==> src/rtl/shift_reg_arbiter_if.sv <==
// Bundle between the requesters, the arbiter and the shared 4-bit universal
// shift register. The arbiter uses the slave modport; the requester/shift
// register side uses master.
interface shift_reg_arbiter_if #(
  parameter int WIDTH = 4
);
  logic             req0, req1;
  logic             dir0, dir1;
  logic [WIDTH-1:0] data0, data1;
  logic             grant0, grant1;
  logic             busy;
  logic             done;
  logic [WIDTH-1:0] rx_word;
  logic [WIDTH-1:0] sr_D;
  logic             sr_load;
  logic             sr_l_r;
  logic             sr_S_in;
  logic             sr_S_out;

  modport slave (
    input  req0, req1, dir0, dir1, data0, data1, sr_S_out,
    output grant0, grant1, busy, done, rx_word, sr_D, sr_load, sr_l_r, sr_S_in
  );

  modport master (
    output req0, req1, dir0, dir1, data0, data1, sr_S_out,
    input  grant0, grant1, busy, done, rx_word, sr_D, sr_load, sr_l_r, sr_S_in
  );
endinterface

==> src/rtl/shift_reg_arbiter.sv <==
// Two-requester arbiter/sequencer for a shared universal shift register.
// A granted word is parallel-loaded, shifted out serially in the requested
// direction, reassembled from S_out into rx_word, and reported with done.
// Build option: define SHIFT_ARB_FIXED_PRIO_EN for fixed priority (req0 wins);
// default is round-robin between the two requesters.
module shift_reg_arbiter #(
  parameter int WIDTH = 4
) (
  input  logic                 clk,
  input  logic                 reset,
  shift_reg_arbiter_if.slave   bus
);
  localparam int CW = $clog2(WIDTH + 1);

  typedef enum logic [1:0] {S_IDLE, S_LOAD, S_SHIFT, S_DONE} state_t;

  state_t           state_q, state_d;
  logic [CW-1:0]    cnt_q, cnt_d;
  logic [WIDTH-1:0] data_q, data_d;
  logic [WIDTH-1:0] rx_q, rx_d;
  logic [WIDTH-1:0] rx_word_q, rx_word_d;
  logic [WIDTH-1:0] sr_d_q, sr_d_d;
  logic             dir_q, dir_d;
  logic             owner_q, owner_d;
  logic             grant0_q, grant0_d, grant1_q, grant1_d;
  logic             busy_q, busy_d, done_q, done_d;
  logic             sr_load_q, sr_load_d, sr_l_r_q, sr_l_r_d;
  logic             shifting_d;
  logic             pick;

`ifdef SHIFT_ARB_FIXED_PRIO_EN
  // req0 always wins a tie; no history is kept.
  assign pick = ~bus.req0;
`else
  logic last_q, last_d;
  // On a tie the requester not served last wins; otherwise the lone requester.
  assign pick = (bus.req0 & bus.req1) ? ~last_q : bus.req1;
`endif

  // Next-state, datapath and registered-output decode.
  always_comb begin
    state_d   = state_q;
    cnt_d     = cnt_q;
    data_d    = data_q;
    dir_d     = dir_q;
    owner_d   = owner_q;
    rx_d      = rx_q;
    rx_word_d = rx_word_q;
`ifndef SHIFT_ARB_FIXED_PRIO_EN
    last_d    = last_q;
`endif
    case (state_q)
      S_IDLE: begin
        if (bus.req0 | bus.req1) begin
          owner_d = pick;
          data_d  = pick ? bus.data1 : bus.data0;
          dir_d   = pick ? bus.dir1  : bus.dir0;
          state_d = S_LOAD;
        end
      end
      S_LOAD: begin
        cnt_d   = '0;
        rx_d    = '0;
        state_d = S_SHIFT;
      end
      S_SHIFT: begin
        // S_out is valid from the second shift cycle onward (registered in
        // the shift register), so the bit sampled at cnt=k is data bit k-1.
        if (cnt_q != '0)
          rx_d = dir_q ? {rx_q[WIDTH-2:0], bus.sr_S_out}
                       : {bus.sr_S_out, rx_q[WIDTH-1:1]};
        if (cnt_q == CW'(WIDTH)) begin
          rx_word_d = rx_d;
          state_d   = S_DONE;
        end else begin
          cnt_d = cnt_q + CW'(1);
        end
      end
      S_DONE: begin
`ifndef SHIFT_ARB_FIXED_PRIO_EN
        last_d  = owner_q;
`endif
        state_d = S_IDLE;
      end
      default: state_d = S_IDLE;
    endcase

    shifting_d = (state_d == S_SHIFT) && (cnt_d < CW'(WIDTH));
    grant0_d   = (state_d != S_IDLE) && !owner_d;
    grant1_d   = (state_d != S_IDLE) &&  owner_d;
    busy_d     = (state_d != S_IDLE);
    done_d     = (state_d == S_DONE);
    sr_load_d  = !shifting_d;
    sr_l_r_d   = shifting_d ? dir_d : 1'b0;
    sr_d_d     = (state_d == S_LOAD) ? data_d : '0;
  end

  // State and output registers; async reset returns everything to idle values.
  always_ff @(posedge clk or posedge reset) begin
    if (reset) begin
      state_q   <= S_IDLE;
      cnt_q     <= '0;
      data_q    <= '0;
      dir_q     <= 1'b0;
      owner_q   <= 1'b0;
      rx_q      <= '0;
      rx_word_q <= '0;
      sr_d_q    <= '0;
      grant0_q  <= 1'b0;
      grant1_q  <= 1'b0;
      busy_q    <= 1'b0;
      done_q    <= 1'b0;
      sr_load_q <= 1'b1;
      sr_l_r_q  <= 1'b0;
`ifndef SHIFT_ARB_FIXED_PRIO_EN
      last_q    <= 1'b1;
`endif
    end else begin
      state_q   <= state_d;
      cnt_q     <= cnt_d;
      data_q    <= data_d;
      dir_q     <= dir_d;
      owner_q   <= owner_d;
      rx_q      <= rx_d;
      rx_word_q <= rx_word_d;
      sr_d_q    <= sr_d_d;
      grant0_q  <= grant0_d;
      grant1_q  <= grant1_d;
      busy_q    <= busy_d;
      done_q    <= done_d;
      sr_load_q <= sr_load_d;
      sr_l_r_q  <= sr_l_r_d;
`ifndef SHIFT_ARB_FIXED_PRIO_EN
      last_q    <= last_d;
`endif
    end
  end

  assign bus.grant0  = grant0_q;
  assign bus.grant1  = grant1_q;
  assign bus.busy    = busy_q;
  assign bus.done    = done_q;
  assign bus.rx_word = rx_word_q;
  assign bus.sr_D    = sr_d_q;
  assign bus.sr_load = sr_load_q;
  assign bus.sr_l_r  = sr_l_r_q;
  assign bus.sr_S_in = 1'b0;
endmodule

==> src/flat_wrapper.sv <==
// flat-port wrapper written by rule: the top's interface ports become plain ports
module shift_reg_arbiter_flat 
#(
  parameter int WIDTH = 4
)
  (clk, reset, bus_req0, bus_req1, bus_dir0, bus_dir1, bus_data0, bus_data1, bus_sr_S_out, bus_grant0, bus_grant1, bus_busy, bus_done, bus_rx_word, bus_sr_D, bus_sr_load, bus_sr_l_r, bus_sr_S_in);
  shift_reg_arbiter_if #(.WIDTH(WIDTH)) bus_i ();
  input  logic clk;
  input  logic reset;
  input wire logic [$bits(bus_i.req0)-1:0] bus_req0;
  input wire logic [$bits(bus_i.req1)-1:0] bus_req1;
  input wire logic [$bits(bus_i.dir0)-1:0] bus_dir0;
  input wire logic [$bits(bus_i.dir1)-1:0] bus_dir1;
  input wire logic [$bits(bus_i.data0)-1:0] bus_data0;
  input wire logic [$bits(bus_i.data1)-1:0] bus_data1;
  input wire logic [$bits(bus_i.sr_S_out)-1:0] bus_sr_S_out;
  output wire logic [$bits(bus_i.grant0)-1:0] bus_grant0;
  output wire logic [$bits(bus_i.grant1)-1:0] bus_grant1;
  output wire logic [$bits(bus_i.busy)-1:0] bus_busy;
  output wire logic [$bits(bus_i.done)-1:0] bus_done;
  output wire logic [$bits(bus_i.rx_word)-1:0] bus_rx_word;
  output wire logic [$bits(bus_i.sr_D)-1:0] bus_sr_D;
  output wire logic [$bits(bus_i.sr_load)-1:0] bus_sr_load;
  output wire logic [$bits(bus_i.sr_l_r)-1:0] bus_sr_l_r;
  output wire logic [$bits(bus_i.sr_S_in)-1:0] bus_sr_S_in;
  assign bus_i.req0 = bus_req0;
  assign bus_i.req1 = bus_req1;
  assign bus_i.dir0 = bus_dir0;
  assign bus_i.dir1 = bus_dir1;
  assign bus_i.data0 = bus_data0;
  assign bus_i.data1 = bus_data1;
  assign bus_i.sr_S_out = bus_sr_S_out;
  assign bus_grant0 = bus_i.grant0;
  assign bus_grant1 = bus_i.grant1;
  assign bus_busy = bus_i.busy;
  assign bus_done = bus_i.done;
  assign bus_rx_word = bus_i.rx_word;
  assign bus_sr_D = bus_i.sr_D;
  assign bus_sr_load = bus_i.sr_load;
  assign bus_sr_l_r = bus_i.sr_l_r;
  assign bus_sr_S_in = bus_i.sr_S_in;
  shift_reg_arbiter #(.WIDTH(WIDTH)) u_core (.clk(clk), .reset(reset), .bus(bus_i));
endmodule
==> config.mk <==
export PLATFORM = asap7
export DESIGN_NAME = shift_reg_arbiter_flat
export DESIGN_NICKNAME = d
export VERILOG_FILES = /design/src/rtl/shift_reg_arbiter_if.sv /design/src/rtl/shift_reg_arbiter.sv /design/src/flat_wrapper.sv
export SDC_FILE = /design/constraint.sdc
export NUM_CORES = 1
export LEC_CHECK = 0
export ABC_CLOCK_PERIOD_IN_PS = 520
export BUFFER_PORTS_ARGS = -buffer_cell BUFx4_ASAP7_75t_R
export CORE_MARGIN = 1.5
export CORE_UTILIZATION = 50
export CORNER = TC
export DETAILED_ROUTE_END_ITERATION = 6
export PLACE_DENSITY = 0.79
export SYNTH_ARGS = -nofsm -noshare
export SYNTH_HDL_FRONTEND = slang
export SYNTH_SLANG_ARGS = --single-unit
==> constraint.sdc <==
# times in ps, capacitances in fF
create_clock -name clk -period 520 [get_ports clk]
set_clock_uncertainty 15 [all_clocks]
set_input_delay 78 -clock clk [delete_from_list [all_inputs] [get_ports clk]]
set_output_delay 78 -clock clk [all_outputs]
set_load 5 [all_outputs]
==> results of run 1 <==
## worst paths after layout
| path | start | to | slack, ps |
|---|---|---|---|
| setup / recovery | u_core.state_q[0]$_DFF_PP0_ | u_core.bus.grant0$_DFF_PP0_ | 246 |
| hold / removal | bus_data0[0] | u_core.bus.sr_D[0]$_DFF_PP0_ | 54 |
| setup reg to reg | u_core.state_q[0]$_DFF_PP0_ | u_core.bus.grant0$_DFF_PP0_ | 246 |
| hold reg to reg | u_core.bus.rx_word[0]$_DFFE_PP0P_ | u_core.bus.rx_word[0]$_DFFE_PP0P_ | 54 |
| max in group asynchronous | reset | u_core.last_q$_DFFE_PP1P_ | 337 |
| min in group asynchronous | reset | u_core.bus.grant1$_DFF_PP0_ | 64 |
## cell usage after synthesis (2+ instances only)
cell         instances  share of area, %
AO22x1               2               1.3
OR2x2                4               1.7
NAND2x1              7               3.0
DFFASRHQNx1         26                49
OR5x1                2               1.2
AND3x1               2              0.87
AO32x1               2               1.2
AOI21x1              3               1.7
OR3x1                2              0.87
BUFx2                3               1.1
INVx2                2              0.58
BUFx6f               3               2.2
INVx1               24               5.2
OAI21x1              4               2.3
NOR2x1               3               1.3
AO21x1               9               3.9
OA21x2              12               6.1
AND2x2              13               5.6
INVx4                2              0.87
OA211x2              8               4.6
## where the power goes
part / switching, W / leakage [nW] / internal [W]
sequential: 0.0000271 / 4.33 / 0.0000879
clock: 0.0000175 / 0.281 / 0.00000684
combinational: 0.0000822 / 12.4 / 0.0000798
## kinds of logic (layout without fill, tap and decap cells)
group / count (synthesis) / after routing / share of synthesized area (%)
buf+inv: 35 / 61 / 10.5
other cells: 2 / 27 / 0.434
simple gates: 35 / 35 / 16.7
compound gates: 41 / 41 / 21.9
xor+xnor: 2 / 2 / 1.59
flops: 26 / 26 / 48.9
## layer usage
metal  GRT usage (%)  wire [µm]  up-vias
M1                 -          -      530
M2              10.6        122      734
M3              9.38        165       83
M4              1.35         28       21
M5              2.95         24        0
M6                 0          0        0
M7                 0          0        -
## flip-flops by register name (all words and copies together) (netlist names)
| name | cells |
|---|---|
| u_core.bus.sr_l_r | 1 |
| u_core.state_q | 2 |
| u_core.bus.done | 1 |
| u_core.bus.sr_D | 4 |
| u_core.last_q | 1 |
| u_core.owner_q | 1 |
| u_core.bus.grant1 | 1 |
| u_core.rx_q | 4 |
| u_core.bus.busy | 1 |
| u_core.bus.grant0 | 1 |
| u_core.bus.rx_word | 4 |
| u_core.bus.sr_load | 1 |
| u_core.cnt_q | 3 |
| u_core.dir_q | 1 |
## worst max-delay path, stage by stage (launching register included)
cell and delay (ps):
DFFASRHQNx1 109, OA211x2 59, INVx2 20, OA211x2 36
AOI21x1 13
## layout make-up
cell class / instances / area, µm² / area share (%)
Clock buffer: 3 / 0.219 / 0.872
Clock inverter: 1 / 0.0729 / 0.291
Inverter: 29 / 1.46 / 5.81
Multi-Input combinational cell: 78 / 8.09 / 32.3
Sequential cell: 26 / 9.86 / 39.3
Tap cell: 46 / 1.34 / 5.35
Tie cell: 27 / 1.18 / 4.71
Timing Repair Buffer: 28 / 2.86 / 11.4
## metrics by stage
stage / instance area [µm²] / hold slack, ps / power [W] / utilization [%] / std cells
floorplan: 21.2 / 51.1 / 0.000251 / - / 166
global placement: 24.8 / 54.4 / 0.000278 / 63.2 / 234
detailed placement: 24.8 / 56.8 / 0.000280 / 63.2 / 234
CTS: 25.1 / 52.4 / 0.000303 / 63.9 / 238
global route: 25.1 / 48.9 / 0.000314 / 63.9 / 238
finish: 25.1 / 53.7 / 0.000301 / 63.9 / 238
==> summary.txt, run 1 <==
Clock tree
  – H-tree Lvls: 1
  – CTS Buf Count: 3
  – Clock-pin slew on the worst setup and hold paths: roughly 45 ps
  – PostCTS Resize Cnt: 0
  – Clk Latency, worst-skew pair: between 50 and 60 ps
  – Number of post-CTS setup repair buffers: 0
  – Root buf cell: BUFx2
  – Post-CTS Hold Fix Bufs: 0
  – Max clock buf depth: 2
  – TritonCTS clock tree: built
  – Clock sinks: 26

Power
  – P_leak: about 17 nW
  – Pwr/cell area: roughly 12000 mW/mm²
  – Peak VDD IR: ~0.004 V

Setup path
  – Worst path required time: roughly 540 ps
  – Setup crit start kind: flop
  – R2R depth: 4
  – Worst EP arrival: 291 ps
  – CP Capture Type: flop
  – Worst-path fanout max: 13
  – Critical path type: reg2reg

Die
  – I/O pins: 30
  – Core area: between 30 and 40 µm²
  – Die Span Y: 9.35 µm
  – Starting density of the core: 51.4%
  – Die Width: about 9.3 µm
  – Die area: a little under 90 µm²
  – FP Rows: 23

Synth
  – Synth Flop Type: DFFASRHQNx1
  – YS warnings: 1
  – Synth Register Bits: 26
  – Async SR Flop Fraction: 100%
  – Sequential share of the synthesized area: between 40% and 50%
  – Synthesized area: ~20 µm²
  – Post-synthesis cell count: between 100 and 150
  – Netlist cell types: 28
  – Avg Inst Size Synth: about 0.14 µm²

STA
  – Period minus WS final: 274 ps
  – Setup TNS: 0 ps
  – Fin. max-slew vios: 0
  – Fin. Hold Viols: 0
  – Worst-Margin Slew: 209 ps
  – Slew HR: 34.7%
  – FMAX: 3650 MHz
  – Final setup violation count: 0
  – Setup WS post-layout: ~250 ps
  – Final period util: approximately 53%
  – RSZ-0062 raised after global routing: false

Worst hold path
  – Worst min path class: in2reg
  – Hold path depth: 3

Drt
  – DRT Wirelength: roughly 340 µm
  – Avg WL per Cell: ~1.4 µm
  – Vias/cell: 5.75
  – # DRC: 0
  – Antenna-violating nets left: 0
  – Initial DRC Count: between 50 and 60
  – DRT Pass-1 Iters: 2
  – Via Count: ~1400

Cells and area
  – Synth-to-layout area growth: 24.5%
  – Most frequent cells in the layout: 28 x BUFx4, 26 x DFFASRHQNx1, 26 x TIEHIx1
  – # diodes: 0
  – FILL cells: ~220
  – Most common cell after layout, fill and taps aside: BUFx4
  – Ratio of cells with drive above 1 in the final layout: between 40 and 50%
  – Nets: ~210

Global route
  – Global-route wire length before repair: 555 µm
  – Number of global-route vias before repair: 1213
  – Total GRT Usage: under 10%
  – Remaining Overflow, GRT: 0
  – Largest net degree at the start of global routing: 27

Placed design
  – I/O Buffers: 28
  – Global placement routability congestion: roughly 0.48
  – Hpwl dp: between 200 and 300 µm
  – Setup slack at placement: ~250 ps

Outcome
  – Status: finished, final reports clean

Run
  – Max_cap viols: 0
Power figures use the tool's default switching activity.
==> run 2, diff against run 1 <==
--- a/config.mk
+++ b/config.mk
@@ -5,7 +5,7 @@
 export SDC_FILE = /design/constraint.sdc
 export NUM_CORES = 1
 export LEC_CHECK = 0
-export ABC_CLOCK_PERIOD_IN_PS = 520
+export ABC_CLOCK_PERIOD_IN_PS = 265
 export BUFFER_PORTS_ARGS = -buffer_cell BUFx4_ASAP7_75t_R
 export CORE_MARGIN = 1.5
 export CORE_UTILIZATION = 50
==> constraint.sdc (replaced) <==
# times in ps, capacitances in fF
create_clock -name clk -period 265 [get_ports clk]
set_clock_uncertainty 15 [all_clocks]
set_input_delay 39.75 -clock clk [delete_from_list [all_inputs] [get_ports clk]]
set_output_delay 39.75 -clock clk [all_outputs]
set_load 5 [all_outputs]
==> summary.txt, run 2 (same netlist as run 1, synthesis figures left out) <==
Outcome
  – Status: finished, final reports clean

Run
  – Max_cap viols: 0 (unchanged)

Global route
  – Largest net degree at the start of global routing: 27 (unchanged)
  – Remaining Overflow, GRT: 0 (unchanged)
  – Total GRT Usage: 5.25% (+0.32 points)
  – Number of global-route vias before repair: 1364 (+12%)
  – Global-route wire length before repair: 603 µm (+8.6%)

Clock tree
  – TritonCTS clock tree: built
  – Clock-pin slew on the worst setup and hold paths: 46 ps (about the same)
  – Clock sinks: 26 (unchanged)
  – H-tree Lvls: 1 (unchanged)
  – Max clock buf depth: 2 (unchanged)
  – Root buf cell: BUFx2
  – Clk Latency, worst-skew pair: 52 ps (about the same)
  – Number of post-CTS setup repair buffers: 0 (unchanged)
  – CTS Buf Count: 3 (unchanged)

Setup path
  – WP buf/inv: 2 (+1)
  – Crit path top cell by count: INVx4
  – Worst-path fanout max: 6 (-7)
  – Worst path required time: 292 ps (-245 ps)
  – Setup crit start kind: flop
  – Max stage delay on crit path: 98 ps (-11 ps)
  – Critical path type: reg2reg
  – CP Cell Sequence: INVx4, OR5x2, INVx4, OA21x2
  – Worst EP arrival: 276 ps (-15 ps)
  – CP top delay family: flip-flops
  – Slowest-stage cell, CP: DFFASRHQNx1
  – CP Capture Type: flop

Power
  – Pwr/cell area: 23800 mW/mm² (+98%)
  – Total Power: 0.000617 W (+100%)
  – P_leak: 18.3 nW (+7.3%)
  – Peak VDD IR: 0.00706 V (+79%)

Placed design
  – Hpwl dp: 295 µm (+4.2%)
  – Placed Cells: 242 (+3.4%)
  – I/O Buffers: 28 (unchanged)
  – Placement Cell Area: 25.6 µm² (+3.3%)
  – Global placement routability congestion: 0.491 (+1.4%)
  – Setup slack at placement: 18.8 ps (-233 ps)

STA
  – Final setup violation count: 0 (unchanged)
  – RSZ-0062 raised after global routing: false
  – Fin. max-slew vios: 0 (unchanged)
  – Setup WS post-layout: 16.1 ps (-230 ps)
  – Worst-Margin Slew: 80.2 ps (-129 ps)
  – Slew HR: 74.9% (+40 points)
  – Final period util: 93.9% (+41 points)
  – FMAX: 4020 MHz (+10%)
  – Period minus WS final: 249 ps (-25.2 ps)
  – Fin. Hold Viols: 0 (unchanged)
  – Setup TNS: 0 ps (unchanged)

Cells and area
  – # diodes: 0 (unchanged)
  – Final cell area excluding filler cells: 26.0 µm² (+3.5%)
  – Most frequent cells in the layout: 28 x BUFx4, 26 x DFFASRHQNx1, 26 x TIEHIx1
  – Fin cells: 247 (+3.8%)
  – Reg area: 9.86 µm² (unchanged)
  – Most common cell after layout, fill and taps aside: BUFx4
  – Ratio of cells with drive above 1 in the final layout: 43.3% (+2.7 points)
  – Multi-input gate area: 8.09 µm² (unchanged)
  – Synth-to-layout area growth: 28.9%
  – FILL cells: 189 (-13%)
  – Nets: 217 (+4.3%)

Drt
  – Vias/cell: 5.73 (-0.33%)
  – Via Count: 1415 (+3.4%)
  – DRT Wirelength: 352 µm (+3.2%)
  – Avg WL per Cell: 1.43 µm (-0.54%)
  – Initial DRC Count: 40 (-26%)
  – Antenna-violating nets left: 0 (unchanged)
  – DRT Pass-1 Iters: 2 (unchanged)
  – # DRC: 0 (unchanged)

Die
  – Starting density of the core: 51.4% (unchanged)
  – Die Width: 9.35 µm (unchanged)
  – Die area: 87.4 µm² (unchanged)
  – FP Rows: 23 (unchanged)
  – Die Span Y: 9.35 µm (unchanged)
  – I/O pins: 30 (unchanged)
  – Core area: 39.2 µm² (unchanged)

Worst hold path
  – Worst min path class: in2async
==> run 2: cell count changes in the layout (fill, tap and decap cells not counted) <==
cell	change
BUFx6f	+2
BUFx3	+6
BUFx2	+1
==> run 2: area by class of cell <==
cell class	count	share of cell area (%)
clock buffers	3	0.842
clock inverters	1	0.281
inverters	29	5.61
multi-input cells	78	31.2
flip-flops and latches	26	38.0
well taps	46	5.17
tie cells	27	4.55
repair buffers	37	14.4
==> run 2: metrics by stage <==
step,hold WS [ps],utilization [%]
2_1_floorplan,51.1,-
3_3_place_gp,54.0,65.3
3_5_place_dp,54.6,65.3
4_1_cts,12.6,66.2
5_1_grt,10.4,66.2
6_report,12.4,66.2
==> run 2: power by group <==
part	internal, W	switching, W	total, W	leakage (nW)
sequential	0.000172	0.0000412	0.000214	4.33
clock	0.0000134	0.0000352	0.0000487	0.281
combinational	0.000175	0.000180	0.000355	13.7
total	0.000360	0.000257	0.000617	18.3
==> run 2: tightest hold or removal path, cell delays in order <==
cell    delay (ps)
BUFx2           15
BUFx4           24
INVx1           10
BUFx6f          28
==> run 2: what timing repair did <==
action	CTS	global route
hold endpoints to repair	24	0
hold buffers	1	0
resized for setup	0	0
==> run 2: final timing paths <==
kind / startpoint / end / slack [ps] / cells after the start
max reg2reg: u_core.cnt_q[1]$_DFFE_PP0P_ / u_core.bus.rx_word[1]$_DFFE_PP0P_ / 16 / 4
max in group asynchronous: reset / u_core.last_q$_DFFE_PP1P_ / 179 / 4
min in group clk: bus_data0[1] / u_core.bus.sr_D[1]$_DFF_PP0_ / 13 / 3
min: reset / u_core.dir_q$_DFF_PP0_ / 12 / 4
min reg2reg: u_core.owner_q$_DFF_PP0_ / u_core.owner_q$_DFF_PP0_ / 53 / 1
max: u_core.cnt_q[1]$_DFFE_PP0P_ / u_core.bus.rx_word[1]$_DFFE_PP0P_ / 16 / 4
==> run 2: routing by layer <==
| metal | part of all wire (%) | wire [µm] | vias up | global-route usage, % |
|---|---|---|---|---|
| M1 | - | - | 548 | - |
| M2 | 34 | 118 | 759 | 10.4 |
| M3 | 49 | 172 | 87 | 10.6 |
| M4 | 9.9 | 35 | 21 | 1.44 |
| M5 | 7.4 | 26 | 0 | 3.19 |
| M6 | 0 | 0 | 0 | 0 |
| M7 | 0 | 0 | - | 0 |
==> run 3, diff against run 2 <==
--- a/config.mk
+++ b/config.mk
@@ -5,6 +5,7 @@
 export SDC_FILE = /design/constraint.sdc
 export NUM_CORES = 1
 export LEC_CHECK = 0
+export ABC_AREA = 1
 export ABC_CLOCK_PERIOD_IN_PS = 265
 export BUFFER_PORTS_ARGS = -buffer_cell BUFx4_ASAP7_75t_R
 export CORE_MARGIN = 1.5
@@ -12,6 +13,7 @@
 export CORNER = TC
 export DETAILED_ROUTE_END_ITERATION = 6
 export PLACE_DENSITY = 0.79
+export REMOVE_ABC_BUFFERS = 1
 export SYNTH_ARGS = -nofsm -noshare
 export SYNTH_HDL_FRONTEND = slang
 export SYNTH_SLANG_ARGS = --single-unit
==> summary.txt, run 3 <==
Die
  – Core area: 36.9 µm² (-6.0%)
  – Die area: 85.9 µm² (-1.7%)
  – Die Span Y: 9.27 µm (-0.87%)
  – FP Rows: 22 (-4.3%)
  – Die Width: 9.27 µm (-0.87%)
  – I/O pins: 30 (unchanged)
  – Starting density of the core: 53.2% (+1.9 points)

Worst hold path
  – Worst min path class: in2reg

Cells and area
  – # diodes: 0 (unchanged)
  – Final cell area excluding filler cells: 25.9 µm² (-0.17%)
  – Fin cells: 251 (+1.6%)
  – Most frequent cells in the layout: 31 x INVx1, 28 x BUFx4, 26 x DFFASRHQNx1, 26 x TIEHIx1, 18 x OAI21x1
  – Nets: 224 (+3.2%)
  – Synth-to-layout area growth: 32.0%
  – FILL cells: 196 (+3.7%)
  – Ratio of cells with drive above 1 in the final layout: 29.0% (-14 points)
  – Most common cell after layout, fill and taps aside: INVx1

Power
  – Sw Share: 46.8% (+5.2 points)
  – Peak VDD IR: 0.00776 V (+10%)
  – Pwr/cell area: 25700 mW/mm² (+8.1%)
  – Share of power burned in registers: 32.7% (-1.9 points)
  – Power share of the clock group: 6.7% (-1.2 points)
  – Switching power: 0.000311 W (+21%)
  – Internal portion of total power: 0.000355 W (-1.6%)
  – P_leak: 16.9 nW (-7.8%)
  – Combinational power share: 60.7% (+3.2 points)

Drt
  – Vias/cell: 5.22 (-9.0%)
  – Avg WL per Cell: 1.33 µm (-6.9%)
  – Initial DRC Count: 15 (-63%)
  – DRT Pass-1 Iters: 2 (unchanged)
  – DR WL M4: 32 µm (-8.6%)
  – DRT Wirelength: 333 µm (-5.4%)
  – # DRC: 0 (unchanged)
  – Antenna-violating nets left: 0 (unchanged)
  – WL M2: 117 µm (-0.85%)
  – Via Count: 1309 (-7.5%)
  – M3 wire length: 167 µm (-2.9%)

Placed design
  – Global placement routability congestion: 0.486 (-1.0%)
  – Placed Cells: 243 (+0.41%)
  – I/O Buffers: 28 (unchanged)
  – Hpwl dp: 294 µm (-0.47%)
  – Placement Cell Area: 25.3 µm² (-1.0%)

Synth
  – Most numerous cell in the Yosys netlist: INVx1
  – Synth top area share: 50.2% (+1.3 points)
  – Synth area leaders: DFFASRHQNx1 50%, OAI21x1 11%, INVx1 6.9%
  – Netlist cell types: 23 (-18%)
  – Synth Register Bits: 26 (unchanged)
  – YS warnings: 1 (unchanged)
  – Sequential share of the synthesized area: 50.2% (+1.3 points)
  – Post-synthesis cell count: 140 (-0.71%)
  – Post-synth top area cell: DFFASRHQNx1
  – Avg Inst Size Synth: 0.140 µm² (-1.8%)
  – Synth Flop Type: DFFASRHQNx1
  – Post-synth top cells: 31 x INVx1, 26 x DFFASRHQNx1, 18 x OAI21x1, 14 x NAND2x1, 11 x NOR2x1
  – Async SR Flop Fraction: 100% (unchanged)
  – Synthesized area: 19.6 µm² (-2.5%)

Global route
  – Global-route wire length before repair: 585 µm (-3.0%)
  – Largest net degree at the start of global routing: 14 (-48%)
  – Total GRT Usage: 5.13% (-0.12 points)
  – Remaining Overflow, GRT: 0 (unchanged)
  – Number of global-route vias before repair: 1347 (-1.2%)

STA
  – Final period util: 93.7% (-0.19 points)
  – Final setup violation count: 0 (unchanged)
  – Period minus WS final: 248 ps (-0.505 ps)
  – Fin. Hold Viols: 0 (unchanged)
  – Worst-Margin Slew: 103 ps (+23.2 ps)
  – RSZ-0062 raised after global routing: false
  – Fin. max-slew vios: 0 (unchanged)
  – FMAX: 4030 MHz (+0.20%)
  – Slew HR: 67.7% (-7.3 points)

Clock tree
  – PostCTS Resize Cnt: 0 (unchanged)
  – Clock sinks: 26 (unchanged)
  – TritonCTS clock tree: built
  – CTS Buf Count: 3 (unchanged)
  – Max clock buf depth: 2 (unchanged)
  – Root buf cell: BUFx2
  – H-tree Lvls: 1 (unchanged)
  – Clock-pin slew on the worst setup and hold paths: 42 ps (-3 ps)
  – Number of post-CTS setup repair buffers: 0 (unchanged)
  – Post-CTS Hold Fix Bufs: 5 (+4)
  – Clk Latency, worst-skew pair: 49 ps (-2 ps)

Setup path
  – Setup crit start kind: flop
  – Worst path required time: 298 ps (+6 ps)
  – Worst EP arrival: 281 ps (+6 ps)
  – Worst-path fanout max: 8 (+2)
  – CP Capture Type: flop
  – Critical path type: reg2reg

Outcome
  – Status: finished, final reports clean

Run
  – Max_cap viols: 0 (unchanged)
run 3: cell types whose count changed after synthesis, sizes merged, moves of 3 or more:
| cell | before | now |
|---|---|---|
| INV | 29 | 32 |
| OA21 | 12 | 5 |
| NOR2 | 3 | 13 |
| OAI21 | 4 | 18 |
| AOI21 | 3 | 7 |
| OA211 | 8 | 0 |
| AND2 | 13 | 2 |
| NAND2 | 7 | 15 |
| OR5 | 3 | 0 |
run 3: cell families (layout without fill, tap and decap cells):
group	count (synthesis)	in the layout	synth area share, %
AOI/OAI and AO/OA	41	41	22.9
xor gates and xnor gates	1	1	0.817
buffers and inverters	36	78	9.28
DFF	26	26	50.2
other	2	27	0.445
and+or+nand+nor	34	34	16.3
run 3: cell type report:
cell class	count	area [µm²]	area share (%)
inverters	32	1.41	5.46
tie cells	27	1.18	4.56
multi-input cells	76	7.87	30.4
flip-flops and latches	26	9.86	38.0
clock buffers	3	0.219	0.844
well taps	44	1.28	4.95
repair buffers	43	4.10	15.8
run 3: per-stage QoR:
| step | setup slack [ps] | total power (W) | hold WS, ps | TNS, ps | util [%] |
|---|---|---|---|---|---|
| after detailed placement | 21.6 | 0.000628 | 46.4 | 0 | 68.7 |
| after CTS | 16.0 | 0.000671 | 7.46 | 0 | 70.3 |
| after global placement | 27.4 | 0.000620 | 46.7 | 0 | 68.7 |
| after global routing | 8.58 | 0.000694 | 4.23 | 0 | 70.3 |
| after floorplan | -6.48 | 0.000522 | 35.4 | -6.48 | - |
| final | 16.6 | 0.000666 | 6.63 | 0 | 70.3 |
run 3: power by group through the flow:
stage | Combinational (W) | Sequential, W | Clock (W)
2_1_floorplan | 0.000297 | 0.000225 | 0
3_3_place_gp | 0.000400 | 0.000221 | 0
3_5_place_dp | 0.000405 | 0.000223 | 0
4_1_cts | 0.000408 | 0.000218 | 0.0000449
5_1_grt | 0.000424 | 0.000222 | 0.0000484
6_report | 0.000404 | 0.000218 | 0.0000444
run 3: critical path, stage by stage (launching register included):
cell and delay [ps]:
DFFASRHQNx1 83, BUFx3 33, NAND2x2 16, NOR2x2 28, INVx2 21, NOR2x1 16
AOI21x1 21, NOR2x2 12
run 3: per-layer routing:
layer  part of all wire [%]  global-route usage, %  up-vias
M3                       50                   10.4       59
M5                      4.5                   2.38        0
M7                        0                      0        -
M4                      9.6                   1.97       17
M1                        -                      -      534
M6                        0                      0        0
M2                       35                   10.3      699
run 3: path summary, 6_finish.rpt:
path	startpoint	endpoint	slack [ps]	cells after the start
min in group asynchronous	reset	u_core.bus.sr_l_r$_DFF_PP0_	13	3
hold / removal	bus_data1[3]	u_core.bus.sr_D[3]$_DFF_PP0_	7	4
setup reg to reg	u_core.state_q[1]$_DFF_PP0_	u_core.bus.sr_l_r$_DFF_PP0_	17	7
hold reg to reg	u_core.owner_q$_DFF_PP0_	u_core.owner_q$_DFF_PP0_	45	1
max in group asynchronous	reset	u_core.bus.rx_word[0]$_DFFE_PP0P_	148	4
setup / recovery	u_core.state_q[1]$_DFF_PP0_	u_core.bus.sr_l_r$_DFF_PP0_	17	7
